## src/rtl/rpu_wb_pkg.sv

```systemverilog
// Shared types and lane helpers for the RPU-to-Wishbone bridge.
package rpu_wb_pkg;

   typedef enum logic [1:0] {
      IDLE = 2'd0,
      BUS  = 2'd1,
      RESP = 2'd2
   } state_e;

   localparam logic [1:0] SZ_BYTE = 2'b00;
   localparam logic [1:0] SZ_HALF = 2'b01;
   localparam logic [1:0] SZ_WORD = 2'b10;

   // Size codes 10 and 11 both mean a full word.
   function automatic logic [3:0] sel_gen(input logic [1:0] size, input logic [1:0] a);
      case (size)
         SZ_BYTE: sel_gen = 4'b0001 << a;
         SZ_HALF: sel_gen = a[1] ? 4'b1100 : 4'b0011;
         default: sel_gen = 4'b1111;
      endcase
   endfunction

   function automatic logic [31:0] wdata_rep(input logic [1:0] size, input logic [31:0] d);
      case (size)
         SZ_BYTE: wdata_rep = {4{d[7:0]}};
         SZ_HALF: wdata_rep = {2{d[15:0]}};
         default: wdata_rep = d;
      endcase
   endfunction

endpackage

```

## src/rtl/rpu_wb_lane_align.sv

```systemverilog
// Steers the addressed byte/half lane of a Wishbone read word down to bit 0, zero-extended.
module rpu_wb_lane_align
   import rpu_wb_pkg::*;
(
   input  logic [1:0]  i_size,
   input  logic [1:0]  i_addr_lo,
   input  logic [31:0] i_dat,
   output logic [31:0] o_dat
);

   always_comb begin
      o_dat = '0;
      case (i_size)
         SZ_BYTE: begin
            case (i_addr_lo)
               2'd0:    o_dat = {24'h0, i_dat[7:0]};
               2'd1:    o_dat = {24'h0, i_dat[15:8]};
               2'd2:    o_dat = {24'h0, i_dat[23:16]};
               default: o_dat = {24'h0, i_dat[31:24]};
            endcase
         end
         SZ_HALF: o_dat = i_addr_lo[1] ? {16'h0, i_dat[31:16]} : {16'h0, i_dat[15:0]};
         default: o_dat = i_dat;
      endcase
   end

endmodule

```

## src/rtl/rpu_wb_bridge.sv

```systemverilog
// RPU native memory port to Wishbone classic bridge (IDLE -> BUS -> RESP).
// Optional bus watchdog enabled by defining RPU_WB_TIMEOUT_EN.
module rpu_wb_bridge
   import rpu_wb_pkg::*;
#(
   parameter int ADDR_W         = 32,
   parameter int DATA_W         = 32,
   parameter int TIMEOUT_CYCLES = 255
) (
   input  logic              clk,
   input  logic              rst,
   input  logic              mem_cmd_i,
   input  logic              mem_we_i,
   input  logic [1:0]        mem_byte_enable_i,
   input  logic [ADDR_W-1:0] mem_addr_i,
   input  logic [DATA_W-1:0] mem_data_i,
   output logic              mem_ready_o,
   output logic [DATA_W-1:0] mem_data_o,
   output logic              mem_data_ready_o,
   output logic              wb_cyc_o,
   output logic              wb_stb_o,
   output logic              wb_we_o,
   output logic [3:0]        wb_sel_o,
   output logic [ADDR_W-1:0] wb_adr_o,
   output logic [DATA_W-1:0] wb_dat_o,
   input  logic [DATA_W-1:0] wb_dat_i,
   input  logic              wb_ack_i,
   output logic              bus_err_o
);

   state_e            r_state;
   state_e            w_next;
   logic              w_idle;
   logic              w_bus;
   logic              w_resp;
   logic              w_accept;
   logic              w_expire;
   logic              r_we;
   logic [1:0]        r_size;
   logic [ADDR_W-1:0] r_addr;
   logic [DATA_W-1:0] r_wdata;
   logic [DATA_W-1:0] r_rdata;
   logic [31:0]       w_rdata_aligned;

   rpu_wb_lane_align u_align (
      .i_size    (r_size),
      .i_addr_lo (r_addr[1:0]),
      .i_dat     (wb_dat_i),
      .o_dat     (w_rdata_aligned)
   );

   always_ff @(posedge clk or posedge rst) begin
      if (rst) r_state <= IDLE;
      else     r_state <= w_next;
   end

   always_comb begin
      w_next = r_state;
      w_idle = 1'b0;
      w_bus  = 1'b0;
      w_resp = 1'b0;
      case (r_state)
         IDLE: begin
            w_idle = 1'b1;
            if (mem_cmd_i) w_next = BUS;
         end
         BUS: begin
            w_bus = 1'b1;
            if (wb_ack_i || w_expire) w_next = RESP;
         end
         RESP: begin
            w_resp = 1'b1;
            w_next = IDLE;
         end
         default: w_next = IDLE;
      endcase
   end

   assign w_accept = w_idle & mem_cmd_i;

   always_ff @(posedge clk or posedge rst) begin
      if (rst) begin
         r_we    <= 1'b0;
         r_size  <= SZ_BYTE;
         r_addr  <= '0;
         r_wdata <= '0;
      end else if (w_accept) begin
         r_we    <= mem_we_i;
         r_size  <= mem_byte_enable_i;
         r_addr  <= mem_addr_i;
         r_wdata <= mem_data_i;
      end
   end

   // An ack in the same cycle as watchdog expiry takes priority.
   always_ff @(posedge clk or posedge rst) begin
      if (rst)                          r_rdata <= '0;
      else if (w_bus && wb_ack_i && !r_we) r_rdata <= w_rdata_aligned;
      else if (w_bus && w_expire && !wb_ack_i) r_rdata <= 32'hFFFF_FFFF;
   end

`ifdef RPU_WB_TIMEOUT_EN
   localparam int CNT_W = $clog2(TIMEOUT_CYCLES + 1);
   logic [CNT_W-1:0] r_cnt;
   logic             r_timeout;

   assign w_expire = w_bus && (r_cnt == CNT_W'(TIMEOUT_CYCLES - 1));

   always_ff @(posedge clk or posedge rst) begin
      if (rst) begin
         r_cnt     <= '0;
         r_timeout <= 1'b0;
      end else if (w_accept) begin
         r_cnt     <= '0;
         r_timeout <= 1'b0;
      end else if (w_bus) begin
         r_cnt <= r_cnt + 1'b1;
         if (w_expire && !wb_ack_i) r_timeout <= 1'b1;
      end
   end

   assign bus_err_o = w_resp & r_timeout;
`else
   logic w_unused_cfg;
   assign w_unused_cfg = (TIMEOUT_CYCLES == 0);
   assign w_expire     = 1'b0;
   assign bus_err_o    = 1'b0;
`endif

   assign mem_ready_o      = w_idle;
   assign mem_data_ready_o = w_resp;
   assign mem_data_o       = r_rdata;

   // Bus outputs are forced low outside BUS so reset and idle look identical.
   assign wb_cyc_o = w_bus;
   assign wb_stb_o = w_bus;
   assign wb_we_o  = w_bus & r_we;
   assign wb_sel_o = w_bus ? sel_gen(r_size, r_addr[1:0]) : 4'b0000;
   assign wb_adr_o = w_bus ? {r_addr[ADDR_W-1:2], 2'b00} : '0;
   assign wb_dat_o = w_bus ? wdata_rep(r_size, r_wdata) : '0;

endmodule

```

## config.mk

```make
export PLATFORM = ihp-sg13g2
export DESIGN_NAME = rpu_wb_bridge
export DESIGN_NICKNAME = d
export VERILOG_FILES = /design/src/rtl/rpu_wb_pkg.sv /design/src/rtl/rpu_wb_lane_align.sv /design/src/rtl/rpu_wb_bridge.sv
export SDC_FILE = /design/constraint.sdc
export NUM_CORES = 1
export LEC_CHECK = 0
export BUFFER_PORTS_ARGS = -buffer_cell sg13g2_buf_2
export CAP_MARGIN = 20
export CORE_MARGIN = 25
export CORE_UTILIZATION = 37
export DETAILED_ROUTE_END_ITERATION = 10
export SLEW_MARGIN = 20
export SYNTH_ARGS = -nofsm -noshare
export SYNTH_HDL_FRONTEND = slang
export SYNTH_SLANG_ARGS = --single-unit
export TNS_END_PERCENT = 50
```

## constraint.sdc

```tcl
create_clock -name clk -period 2.5 [get_ports clk]
set_input_delay 0.125 -clock clk [delete_from_list [all_inputs] [get_ports clk]]
set_output_delay 0.125 -clock clk [all_outputs]
set_load 0.02 [all_outputs]
```

==> summary.md, run 1 <==
The tools report the worst clock skew as 0.00473 ns. Type of the setup path with the least slack: reg2out. During placement, the flow inserted port buffers numbering 205.

The number of design rule violations left after detail routing is 0. For this design the static power due to leakage is 858 nW. The floorplan step defined a die boundary enclosing 42,800 µm².

The congestion estimate from routability-driven global placement came to 0.609. The endpoint kind of the worst setup timing path is an output port. After global routing the overflow that remains totals 0. Post-CTS repair changed the size of 0 cells.

In this run the worst path has a maximum fanout of 8. The tools report the hold violation total from the final report as 0. The logs give 0 for the number of antenna violations at the first check in global routing and 24,100 µm for the total wirelength of the detailed-routed design. The run gives 1 as the max-fanout violation count. In the synthesized netlist the dominant register cell turns out to be sg13g2_dfrbpq_1.

The minimum clock period after layout came out at 1.68 ns. Across the run, the number of max-cap violations was 0. Across all layers, the routed design uses 4,154 vias. The synthesis-to-layout area growth came out at 29.4%. STA classifies the critical path startpoint as a flip-flop. The overall track demand over capacity in global routing was 0.0742; the clock tree buffer depth was 2. Period utilization: 0.672. The checks that failed: fanout limit. IR analysis of the VDD net gives a maximum drop of 6.98 mV.

0 antenna diodes ended up in the layout. The die is 207 µm wide. The worst hold path was traced through 3 stages.

The tap cell count was 0; the required arrival time at the worst endpoint was 2.38 ns. Ranked by total cell area, the synthesized netlist is headed by sg13g2_dfrbpq_1 54%, sg13g2_mux2_1 17%, sg13g2_nand2_1 7.7%, sg13g2_and2_1 4.2%, sg13g2_o21ai_1 3.7%. The number of search-and-repair iterations in the first detailed-routing pass came out at 4.

The number of synthesis warnings was 1. The run gives 0.377 as the starting density of the core. In the final routing, the length of wire on Metal2 measures 11,500 µm. Among all cell types in the netlist, the one instantiated most often is sg13g2_dfrbpq_1. The die span in y was 207 µm; the global-route wire length before repair was 34,500 µm. The share of the core filled with cells in the final layout was 0.488; the via-per-instance ratio was 5.71. Tightest slew margin relative to the limit: 0.880.

The initialized floorplan defines 41 standard-cell rows. Final count of pins violating max slew: 0. The maximum level of the CTS H-tree was 4; the final setup TNS was 0 ns. Clock tree synthesis inserted a total of 17 buffers.

In this run the register-to-register setup slack is 1.03 ns. The via count of the first global-routing pass is 4,506, and the wire length on Metal4 is 546 µm. The transition time of the tightest slew-check pin came out at 0.300 ns. TritonCTS built the clock tree. Summed over all nets, wire length on Metal3 after detailed routing comes to 12,000 µm.

The data arrival time of the critical path is 1.56 ns, and the number of ports placed on the die boundary is 209. Counting every sink on the clock net gives 101. CTS placed an instance of sg13g2_buf_8 at the clock tree root. The net count of the finished layout is 821.

The path type of the worst min-delay path was in2reg. The core region is 24,200 µm². The worst register-to-register path ends at mem_data_o[6]. Setup repair after global routing left no endpoint under its margin. The setup slack after layout is 0.819 ns, and the violation count after the first detailed-routing iteration is 250. The clock network latency to the later pin of the worst-skew pair came out at 0.29 ns. The pin count of the biggest net entering global routing was 17.

The tools report the post-synthesis instance total as 467. For hold timing, the worst endpoint is mem_data_o[17]. Ranked by instance count, the synthesized netlist is headed by 101 x sg13g2_dfrbpq_1, 97 x sg13g2_nand2_1, 83 x sg13g2_mux2_1. The number of synthesized register bits is 101. After clock tree synthesis, the clock-pin slew on the worst setup and hold paths is 0.03 ns. The sequential cell area fraction in the yosys report was 0.543. The run gives 20,400 µm as the detailed placer's ending HPWL. After detailed routing, the average wire length per cell comes to 33.1 µm.

Averaged over all synthesized cells, the footprint is 19.5 µm². The run finished, with violations left. The number of unique standard cell types used by synthesis was 25; the count of cells along the worst register-to-register path was 7. The startpoint identified for the worst register-to-register timing path is r_state[1]. Once detail routing completed, the nets flagged for antenna violations numbered 0.

The tools report the source of the worst hold timing path as wb_dat_i[17]. For the post-placement worst setup slack, the log shows 1.04 ns. The tools report the netlist area before placement as 9110 µm².

The maximum clock frequency is 0.595 GHz. The total power density per cell area was 598 nW/µm²; the layout cell share with drive strength beyond 1 was 0.312. The biggest area contributor in the post-synthesis netlist is sg13g2_dfrbpq_1. The number of setup violations in the final report was 0; the area share of the largest cell type after synthesis was 0.543.
## worst max path at each step
stage          cells past startpoint       start              to  slack (ns)
6_report                           7  r_state[1]    wb_adr_o[16]        0.82
5_1_grt                            7  r_state[1]    wb_adr_o[16]        0.65
4_1_cts                            7  r_state[1]    wb_adr_o[16]        0.77
3_5_place_dp                       8  r_state[1]  mem_data_o[29]        1.04
3_3_place_gp                       7  r_state[1]   mem_data_o[6]        1.14
2_1_floorplan                      1         rst   mem_data_o[0]        0.43
## metal layers
| layer | track usage | part of all wire | vias up |
|---|---|---|---|
| Metal5 | 0 | 0 | - |
| Metal4 | 0 | 0.023 | 0 |
| Metal3 | 0.132 | 0.50 | 69 |
| Metal2 | 0.168 | 0.48 | 1912 |
| Metal1 | - | - | 2173 |
## cell families (layout without fill, tap and decap cells)
| logic type | after synthesis | after routing | share of synthesized area |
|---|---|---|---|
| DFF | 101 | 101 | 0.543 |
| muxes | 83 | 83 | 0.165 |
| AOI/OAI and AO/OA | 80 | 80 | 0.0868 |
| buffers and inverters | 46 | 304 | 0.0627 |
| other | 1 | 3 | 0.000797 |
| and+or+nand+nor | 156 | 156 | 0.141 |
## power breakdown
part / switching (mW) / internal [mW] / total [mW]
sequential: 0.290 / 3.10 / 3.39
combinational: 1.21 / 0.992 / 2.20
clock: 0.488 / 0.970 / 1.46
## state kept, by name, indices dropped and copies added, names as in the netlist
| signal | flops |
|---|---|
| mem_data_o | 32 |
| r_addr | 32 |
| r_wdata | 32 |
| r_size | 2 |
| r_state | 2 |
| r_we | 1 |
## layout by cell type (no fill, tap or decap)
cell,netlist,layout
sg13g2_nor2b_1,1,1
sg13g2_and3_1,9,9
sg13g2_buf_1,15,60
sg13g2_buf_16,0,16
sg13g2_a21o_1,2,2
sg13g2_inv_8,1,1
sg13g2_nor2_2,1,1
sg13g2_mux2_1,83,83
sg13g2_tielo,1,3
sg13g2_a21oi_1,25,25
sg13g2_a22oi_1,8,8
sg13g2_nor2_1,1,1
sg13g2_nor3_2,1,1
sg13g2_and2_1,42,42
sg13g2_inv_1,4,15
sg13g2_buf_8,11,1
sg13g2_o21ai_1,37,37
sg13g2_nor2b_2,1,1
sg13g2_nand2b_1,1,1
sg13g2_or2_1,1,1
sg13g2_nand3b_1,1,1
sg13g2_a221oi_1,8,8
sg13g2_dlygate4sd3_1,0,5
sg13g2_buf_2,10,206
sg13g2_nand2_1,97,97
sg13g2_dfrbpq_1,101,101
## metrics by stage
step | total power [mW] | cell area (µm²) | hold WS [ns] | instances
after global placement | 5.60 | 10900 | 0.271 | 694
after global routing | 7.39 | 11800 | 0.000133 | 727
after floorplan | 4.83 | 9120 | 0.207 | 469
after CTS | 7.11 | 11800 | 0.00203 | 725
after detailed placement | 5.63 | 10900 | 0.276 | 694
final | 7.05 | 11800 | 0.0213 | 727
## what timing repair did
action | CTS | global route
endpoints found under the hold margin | 3 | 2
setup buffers | 0 | 0
hold buffers | 3 | 2
endpoints found under the setup margin | 0 | 0
## area by class of cell
type	count	area (µm²)
multi-input combinational	319	3580
clock inverter	11	59.9
fill	1408	12400
inverter	5	39.9
tie	3	21.8
clock buffer	17	749
sequential	101	4950
timing repair buffer	271	2390
## worst max-delay path, stage by stage (launching register included)
cell	delay [ns]
sg13g2_dfrbpq_1	0.18
sg13g2_nand2b_1	0.28
sg13g2_inv_8	0.06
sg13g2_buf_1	0.16
sg13g2_buf_1	0.18
sg13g2_buf_1	0.17
sg13g2_and2_1	0.12
sg13g2_buf_2	0.10
No activity file was read; power rests on OpenSTA's default activity.
==> run 2: changes to the inputs <==
clock period = 1.7 ns   (was 2.5 ns; I/O delays follow)
==> summary.md, run 2 (same netlist as run 1, synthesis figures left out) <==
Count of cells along the worst register-to-register path: 5 (-2). The via-per-instance ratio was 5.72 (about the same); the residual antenna-violating net count after detailed routing was 0 (unchanged). For the final cell count without fillers, the log shows 814 (+12%). Total number of placement rows: 41 (unchanged). The startpoint identified for the worst hold timing path is wb_dat_i[8]. Number of cells on the worst hold path: 3 (unchanged).

The run gives 0 (unchanged) as the buffers inserted during post-CTS setup optimization. The critical path is of the reg2out type. The period utilization is 0.907, and the chip width is 207 µm (unchanged). The data arrival time of the critical path was 1.46 ns (-0.10 ns); the synthesis-to-layout area growth was 44.4%. The count of filler cells inserted in the layout is 1,258 (-11%), and the number of buffers inserted by port buffering is 205 (unchanged). The peak ir drop on the vdd network is 10.6 mV (+52%). The starting density of the core was 0.377 (unchanged); the count of clock tree sinks was 101 (unchanged).

The via count of the first global-routing pass is 4,904 (+8.8%). The total instance count after detailed placement was 702 (+1.2%). The beginning of the worst register-to-register path is r_addr[1]. The run gives 1.62 ns (-0.76 ns) as the required arrival time at the worst endpoint.

Leakage power figure: 813 nW (-5.2%). The logs give 0 (unchanged) for the tap cell count and 17 (unchanged) for the number of clock buffers inserted by TritonCTS. Setup repair after global routing left no endpoint under its margin. In the layout the commonest cells are 208 x sg13g2_buf_2, 101 x sg13g2_dfrbpq_1, 97 x sg13g2_nand2_1.

The run gives 0 (unchanged) as the total congestion overflow. The area of the die is 42,800 µm² (unchanged), and the total cell area at the placement stage is 11,000 µm² (+0.72%). The run gives 0 (unchanged) as the max-capacitance violation count. The logs give 4 (unchanged) for the maximum level of the CTS H-tree and 20,300 µm (-0.22%) for the detailed placer's ending HPWL.

Endpoint kind of the worst setup timing path: an output port. The overall power came out at 10.5 mW (+50%). The run gives 0 (unchanged) as the number of setup violations in the final report. The run gives 0.0398 ns (+0.0185 ns) as the worst hold slack after final layout.

Number of vias after detailed routing: 4,654 (+12%). The violation count after the first detailed-routing iteration is 274 (+9.6%). The final setup TNS was 0 ns (unchanged); the area of the core was 24,200 µm² (unchanged). The tools report the number of search-and-repair iterations in the first detailed-routing pass as 4 (unchanged). For the maximum clock frequency, the log shows 0.648 GHz.

The smallest clock period supported by the final layout is computed as 1.54 ns. The run gives 0.46 ns (-0.57 ns) as the register-to-register path setup slack. For the number of antenna diodes, the log shows 0 (unchanged). The tools report the hold violation total from the final report as 0 (unchanged). Leaving out fill and tap cells, the most frequent cell in the layout is sg13g2_buf_2. The run gives 908 (+11%) as the number of nets in the layout. The total wirelength of the detailed-routed design was 26,300 µm (+9.1%); the die span in y was 207 µm (unchanged). For the clock tree buffer depth, the log shows 2 (unchanged). In this run the clock root is driven by a sg13g2_buf_8. TritonCTS built the clock tree. The final design instance area without fill is 13,200 µm² (+12%). The tightest min-delay check is of the in2reg type. The mean routed wirelength per cell came out at 32.3 µm (-2.6%). The max-fanout violation count is 1 (unchanged). Number of design rule violations left after detail routing: 0 (unchanged). The flow ran to the end, but the final reports show violations. The destination of the worst register-to-register timing path is mem_data_o[3]. For the pin count of the biggest net entering global routing, the log shows 17 (unchanged).

The overall track demand over capacity in global routing is 0.0822 (+0.00794). The tools report the element type at the critical path start as a flip-flop. The clock edge transition at the registers on the reported setup and hold paths is 0.03 ns (about the same), and the transition time of the tightest slew-check pin is 0.292 ns (-0.00809 ns). Total power density per cell area: 801 nW/µm² (+34%).

The path with the worst hold slack has its endpoint at mem_data_o[8]. The tools report the global-route wire length before repair as 38,000 µm (+10%). The worst clock skew is 0.0124 ns (+0.00762 ns), and the number of antenna violations at the first check in global routing is 0 (unchanged).

The number of ports placed on the die boundary is 209 (unchanged). The final count of pins violating max slew was 0 (unchanged); the tightest slew margin relative to the limit was 0.883 (+0.00323). The layout cell share with drive strength beyond 1 came out at 0.285 (-0.0272).

The clock network latency to the later pin of the worst-skew pair came out at 0.30 ns (about the same). The final weighted congestion in routability-driven placement is 0.613 (+0.62%), and the largest fanout on the critical path is 8 (unchanged). The checks that failed: fanout limit.
-- run 2: cell count changes in the layout (fill, tap and decap cells not counted) --
cell / previous run / this run
sg13g2_buf_1: 60 / 64
sg13g2_buf_2: 206 / 208
sg13g2_buf_4: 0 / 2
sg13g2_dlygate4sd3_1: 5 / 84
sg13g2_inv_1: 15 / 14
sg13g2_inv_2: 0 / 1
-- run 2: report_power, final --
| group | switching, mW | internal, mW |
|---|---|---|
| sequential | 0.444 | 4.56 |
| combinational | 1.83 | 1.57 |
| clock | 0.705 | 1.43 |
-- run 2: final cells by class --
cell class | count | area [µm²] | area share
Clock buffer | 17 | 749 | 0.0570
Multi-Input combinational cell | 319 | 3580 | 0.272
Inverter | 5 | 41.7 | 0.00317
Timing Repair Buffer | 358 | 3750 | 0.285
Sequential cell | 101 | 4950 | 0.376
Clock inverter | 11 | 59.9 | 0.00455
Tie cell | 3 | 21.8 | 0.00165
-- run 2: routing by layer --
| layer | routed length, µm | GRT usage | up-vias |
|---|---|---|---|
| Metal5 | 0 | 0 | - |
| Metal3 | 12200 | 0.135 | 106 |
| Metal1 | - | - | 2346 |
| Metal2 | 13400 | 0.201 | 2202 |
| Metal4 | 619 | 0 | 0 |
-- run 2: critical path, cell delays in order, from the launching register on --
cell and delay, ns:
sg13g2_dfrbpq_1 0.18, sg13g2_nand2b_1 0.18, sg13g2_inv_8 0.04, sg13g2_buf_1 0.10, sg13g2_buf_1 0.16, sg13g2_buf_1 0.21
sg13g2_and2_1 0.16, sg13g2_buf_2 0.12
-- run 2: stage by stage --
stage	worst slack, ns	util
2_1_floorplan	0.524	-
3_3_place_gp	0.480	0.454
3_5_place_dp	0.447	0.454
4_1_cts	0.124	0.544
5_1_grt	0.00378	0.544
6_report	0.158	0.544
-- run 2: how the worst max path moves through the flow --
stage | from | end | cells past startpoint
after global routing | r_state[1] | wb_dat_o[22] | 6
after CTS | r_state[1] | wb_dat_o[5] | 7
after floorplan | rst | mem_data_o[0] | 1
after detailed placement | r_state[1] | mem_data_o[31] | 7
final | r_state[1] | wb_adr_o[25] | 7
after global placement | r_addr[1] | wb_sel_o[0] | 5
-- run 2: what timing repair did --
| item | in CTS | in global routing |
|---|---|---|
| setup endpoints to repair | 0 | 0 |
| resized for setup | 0 | 0 |
| hold endpoints to repair | 85 | 0 |
| hold buffers | 84 | 0 |
==> run 3: changes to the inputs <==
ABC_AREA = 1   (was unset)
CTS_CLUSTER_DIAMETER = 100   (was unset)
SKIP_LAST_GASP = 1   (was unset)
==> summary.md, run 3 <==
The sequential share of power was 0.468 (-0.007). Clock network latency to the later pin of the worst-skew pair: 0.30 ns (about the same). Number of cells on the worst hold path: 3 (unchanged).

The number of setup violations in the final report was 0 (unchanged). The endpoint identified for the worst register-to-register timing path is r_wdata[29]. Number of search-and-repair iterations in the first detailed-routing pass: 4 (unchanged). After synthesis, the cell types taking the most area are sg13g2_dfrbpq_1 54%, sg13g2_mux2_1 10%, sg13g2_nor2_1 5.0%, sg13g2_nand3_1 4.7%, sg13g2_nand2_1 4.6%. The max-fanout violation count is 1 (unchanged), and the worst hold slack after final layout is 0.0234 ns (-0.0163 ns).

The worst setup path is captured at an output port. The tree is rooted in a sg13g2_buf_8. The post-synthesis instance total is 539 (+15%), and the die span in y is 208 µm (+0.39%). Setup repair after global routing left no endpoint under its margin. In the layout the commonest cells are 208 x sg13g2_buf_2, 101 x sg13g2_dfrbpq_1, 84 x sg13g2_dlygate4sd3_1. The area of the core was 24,300 µm² (+0.62%); the final cell count without fillers was 889 (+9.2%). In this run the most critical hold path is launched from wb_dat_i[10].

The design internal power was 7.53 mW (-0.41%). The residual antenna-violating net count after detailed routing is 0 (unchanged), and the clock tree buffer depth is 2 (unchanged). The period utilization came out at 0.892 (-0.0150).

Among all flip-flop cells after synthesis, the most frequent one is sg13g2_dfrbpq_1. TritonCTS built the clock tree. The critical path starts at r_state[1]. The run gives 0 (unchanged) as the buffers inserted during post-CTS setup optimization. Worst clock skew: 0.00421 ns (-0.00815 ns). The checks that failed: fanout limit.

The type of the setup path with the least slack was reg2out. Area share of the largest cell type after synthesis: 0.538 (-0.00557). The detailed placer's ending HPWL is 21,300 µm (+5.0%).

The share of the core filled with cells in the final layout was 0.548 (+0.00338); the synthesis-to-layout area growth was 44.7%. The final count of pins violating max slew was 0 (unchanged); the number of unique standard cell types used by synthesis was 25 (unchanged). The post-synthesis average cell area is 17.1 µm² (-12%), and the area of the die is 43,100 µm² (+0.78%). The number of antenna diodes is 0 (unchanged). The netlist area before placement was 9200 µm² (+1.0%).

Switching power share of the total: 0.290 (+0.00757). The via-per-instance ratio works out to 5.48 (-4.1%). The tools report the switching component of the power as 3.08 mW (+3.3%). For the number of vias after detailed routing, the log shows 4,875 (+4.7%). The run gives 4 (unchanged) as the maximum level of the CTS H-tree.

Layout cell share with drive strength beyond 1: 0.272 (-0.0128). The number of antenna violations at the first check in global routing was 0 (unchanged); the tightest slew margin relative to the limit was 0.905 (+0.0213). The data arrival time of the critical path is 1.43 ns (-0.03 ns), and the count of filler cells inserted in the layout is 1,302 (+3.5%).

The run gives 26,700 µm (+1.6%) as the total wirelength of the detailed-routed design. Number of buffers inserted by port buffering: 205 (unchanged). The total number of placement rows is 41 (unchanged), and the violation count after the first detailed-routing iteration is 264 (-3.6%). The leakage power figure is 805 nW (-1.0%). sg13g2_dfrbpq_1 is the most common cell in the netlist. The sequential cell area fraction in the yosys report was 0.538 (-0.00557). The worst setup path is launched from a flip-flop. The mean routed wirelength per cell is 30.1 µm (-6.9%). The number of clock buffers inserted by TritonCTS is 17 (unchanged), and the max-capacitance violation count is 0 (unchanged). The total power density per cell area was 796 nW/µm² (-0.58%); the global-route wire length before repair was 39,600 µm (+4.2%). Leaving out fill and tap cells, the most frequent cell in the layout is sg13g2_buf_2. The transition time of the tightest slew-check pin is 0.239 ns (-0.0534 ns). The combinational cell fraction of total power is 0.331 (+0.008). Path type of the worst min-delay path: in2reg.

The run gives 0 (unchanged) as the total congestion overflow. The logs give 0 ns (unchanged) for the final setup TNS and 0.628 (+2.6%) for the final weighted congestion in routability-driven placement. The register-to-register path setup slack was 0.44 ns (-0.02 ns); the number of nets in the layout was 983 (+8.3%). The maximum clock frequency came out at 0.659 GHz (+1.7%). In this run the worst setup path terminates at wb_adr_o[20].

The pin count of the biggest net entering global routing is 17 (unchanged). In the synthesized netlist, the cells that appear most often are 101 x sg13g2_dfrbpq_1, 63 x sg13g2_nor2_1, 58 x sg13g2_nand2_1. The total instance count after detailed placement is 777 (+11%), and the count of cells along the worst register-to-register path is 6 (+1). The tap cell count came out at 0 (unchanged).

The cell type contributing the most total cell area after synthesis is sg13g2_dfrbpq_1. The clock edge transition at the registers on the reported setup and hold paths was 0.03 ns (about the same). For the number of design rule violations left after detail routing, the log shows 0 (unchanged).

The worst register-to-register path begins at r_state[0]. The number of synthesis warnings is 1 (unchanged), and the chip width is 208 µm (+0.39%). Hold violation total from the final report: 0 (unchanged). For the via count of the first global-routing pass, the log shows 5,305 (+8.2%). The required arrival time at the worst endpoint came out at 1.62 ns (about the same). The overall track demand over capacity in global routing is 0.0839 (+0.00178), and the relative contribution of the clock network to total power is 0.202 (about the same). The largest fanout on the critical path was 8 (unchanged); the minimum clock period after layout was 1.52 ns (-0.0254 ns). The count of clock tree sinks was 101 (unchanged).

The run gives 209 (unchanged) as the number of ports placed on the die boundary. The tools report the peak ir drop on the vdd network as 7.67 mV (-27%). The flow ran to the end, but the final reports show violations. The starting density of the core came out at 0.378 (+0.00157). The number of synthesized register bits works out to 101 (unchanged).
==> run 3: changes by cell type after synthesis, sizes merged, moves of 19 or more <==
cell   delta
nor2     +67
inv      +42
nand2    -36
nand3    +48
o21ai    -19
nor2b    +33
and2     -42
mux2     -32
==> run 3: routing by layer <==
layer   routed length, µm  track usage  vias to the layer above
Metal5                  8            0                        -
Metal4                612      0.00186                        2
Metal3              11900        0.133                       88
Metal2              14200        0.209                     2246
Metal1                  -            -                     2539
==> run 3: cells by family (layout without fill, tap and decap cells) <==
family	Yosys count	after routing	share of synthesized area
mux	51	51	0.101
compound gates	78	78	0.0835
flops	101	101	0.538
simple gates	223	223	0.198
buf+inv	85	433	0.0794
other cells	1	3	0.000789
==> run 3: through the flow <==
stage / power [mW] / cell area, µm² / setup WS, ns
6_report: 10.6 / 13300 / 0.183
5_1_grt: 11.1 / 13300 / 0.0305
4_1_cts: 10.7 / 13300 / 0.130
3_5_place_dp: 8.37 / 11100 / 0.445
3_3_place_gp: 8.32 / 11100 / 0.463
2_1_floorplan: 7.06 / 9220 / 0.524
==> run 3: worst min path at each step <==
stage	end	slack [ns]
after floorplan	r_state[0]	0.17
final	mem_data_o[10]	0.02
after CTS	mem_data_o[10]	0.002
after global placement	r_state[0]	0.25
after detailed placement	r_state[0]	0.25
after global routing	mem_data_o[14]	0.007
==> run 3: layout make-up <==
class	instances	area [µm²]	share of cell area
flip-flops and latches	101	4950	0.371
clock inverters	11	59.9	0.00450
tie cells	3	21.8	0.00163
repair buffers	358	3740	0.281
clock buffers	17	749	0.0563
multi-input cells	352	3520	0.264
inverters	47	285	0.0214
==> run 3: worst max-delay path: stages (launching register included) <==
cell and delay [ns]:
sg13g2_dfrbpq_1 0.19, sg13g2_inv_2 0.04, sg13g2_nand2_2 0.11, sg13g2_buf_1 0.21, sg13g2_buf_2 0.17, sg13g2_buf_1 0.16, sg13g2_nor2b_1 0.11, sg13g2_buf_2 0.14
==> run 3: power by group through the flow <==
stage	Sequential (mW)	Combinational (mW)	Clock, mW
2_1_floorplan	5.02	2.03	0
3_3_place_gp	4.97	3.35	0
3_5_place_dp	4.99	3.38	0
4_1_cts	4.97	3.51	2.17
5_1_grt	5.04	3.83	2.26
6_report	4.96	3.51	2.14
==> run 3: what timing repair did <==
action / CTS / global route
resized for setup: 0 / 1
endpoints found under the setup margin: 0 / 1
endpoints found under the hold margin: 91 / 0
hold buffers: 84 / 0
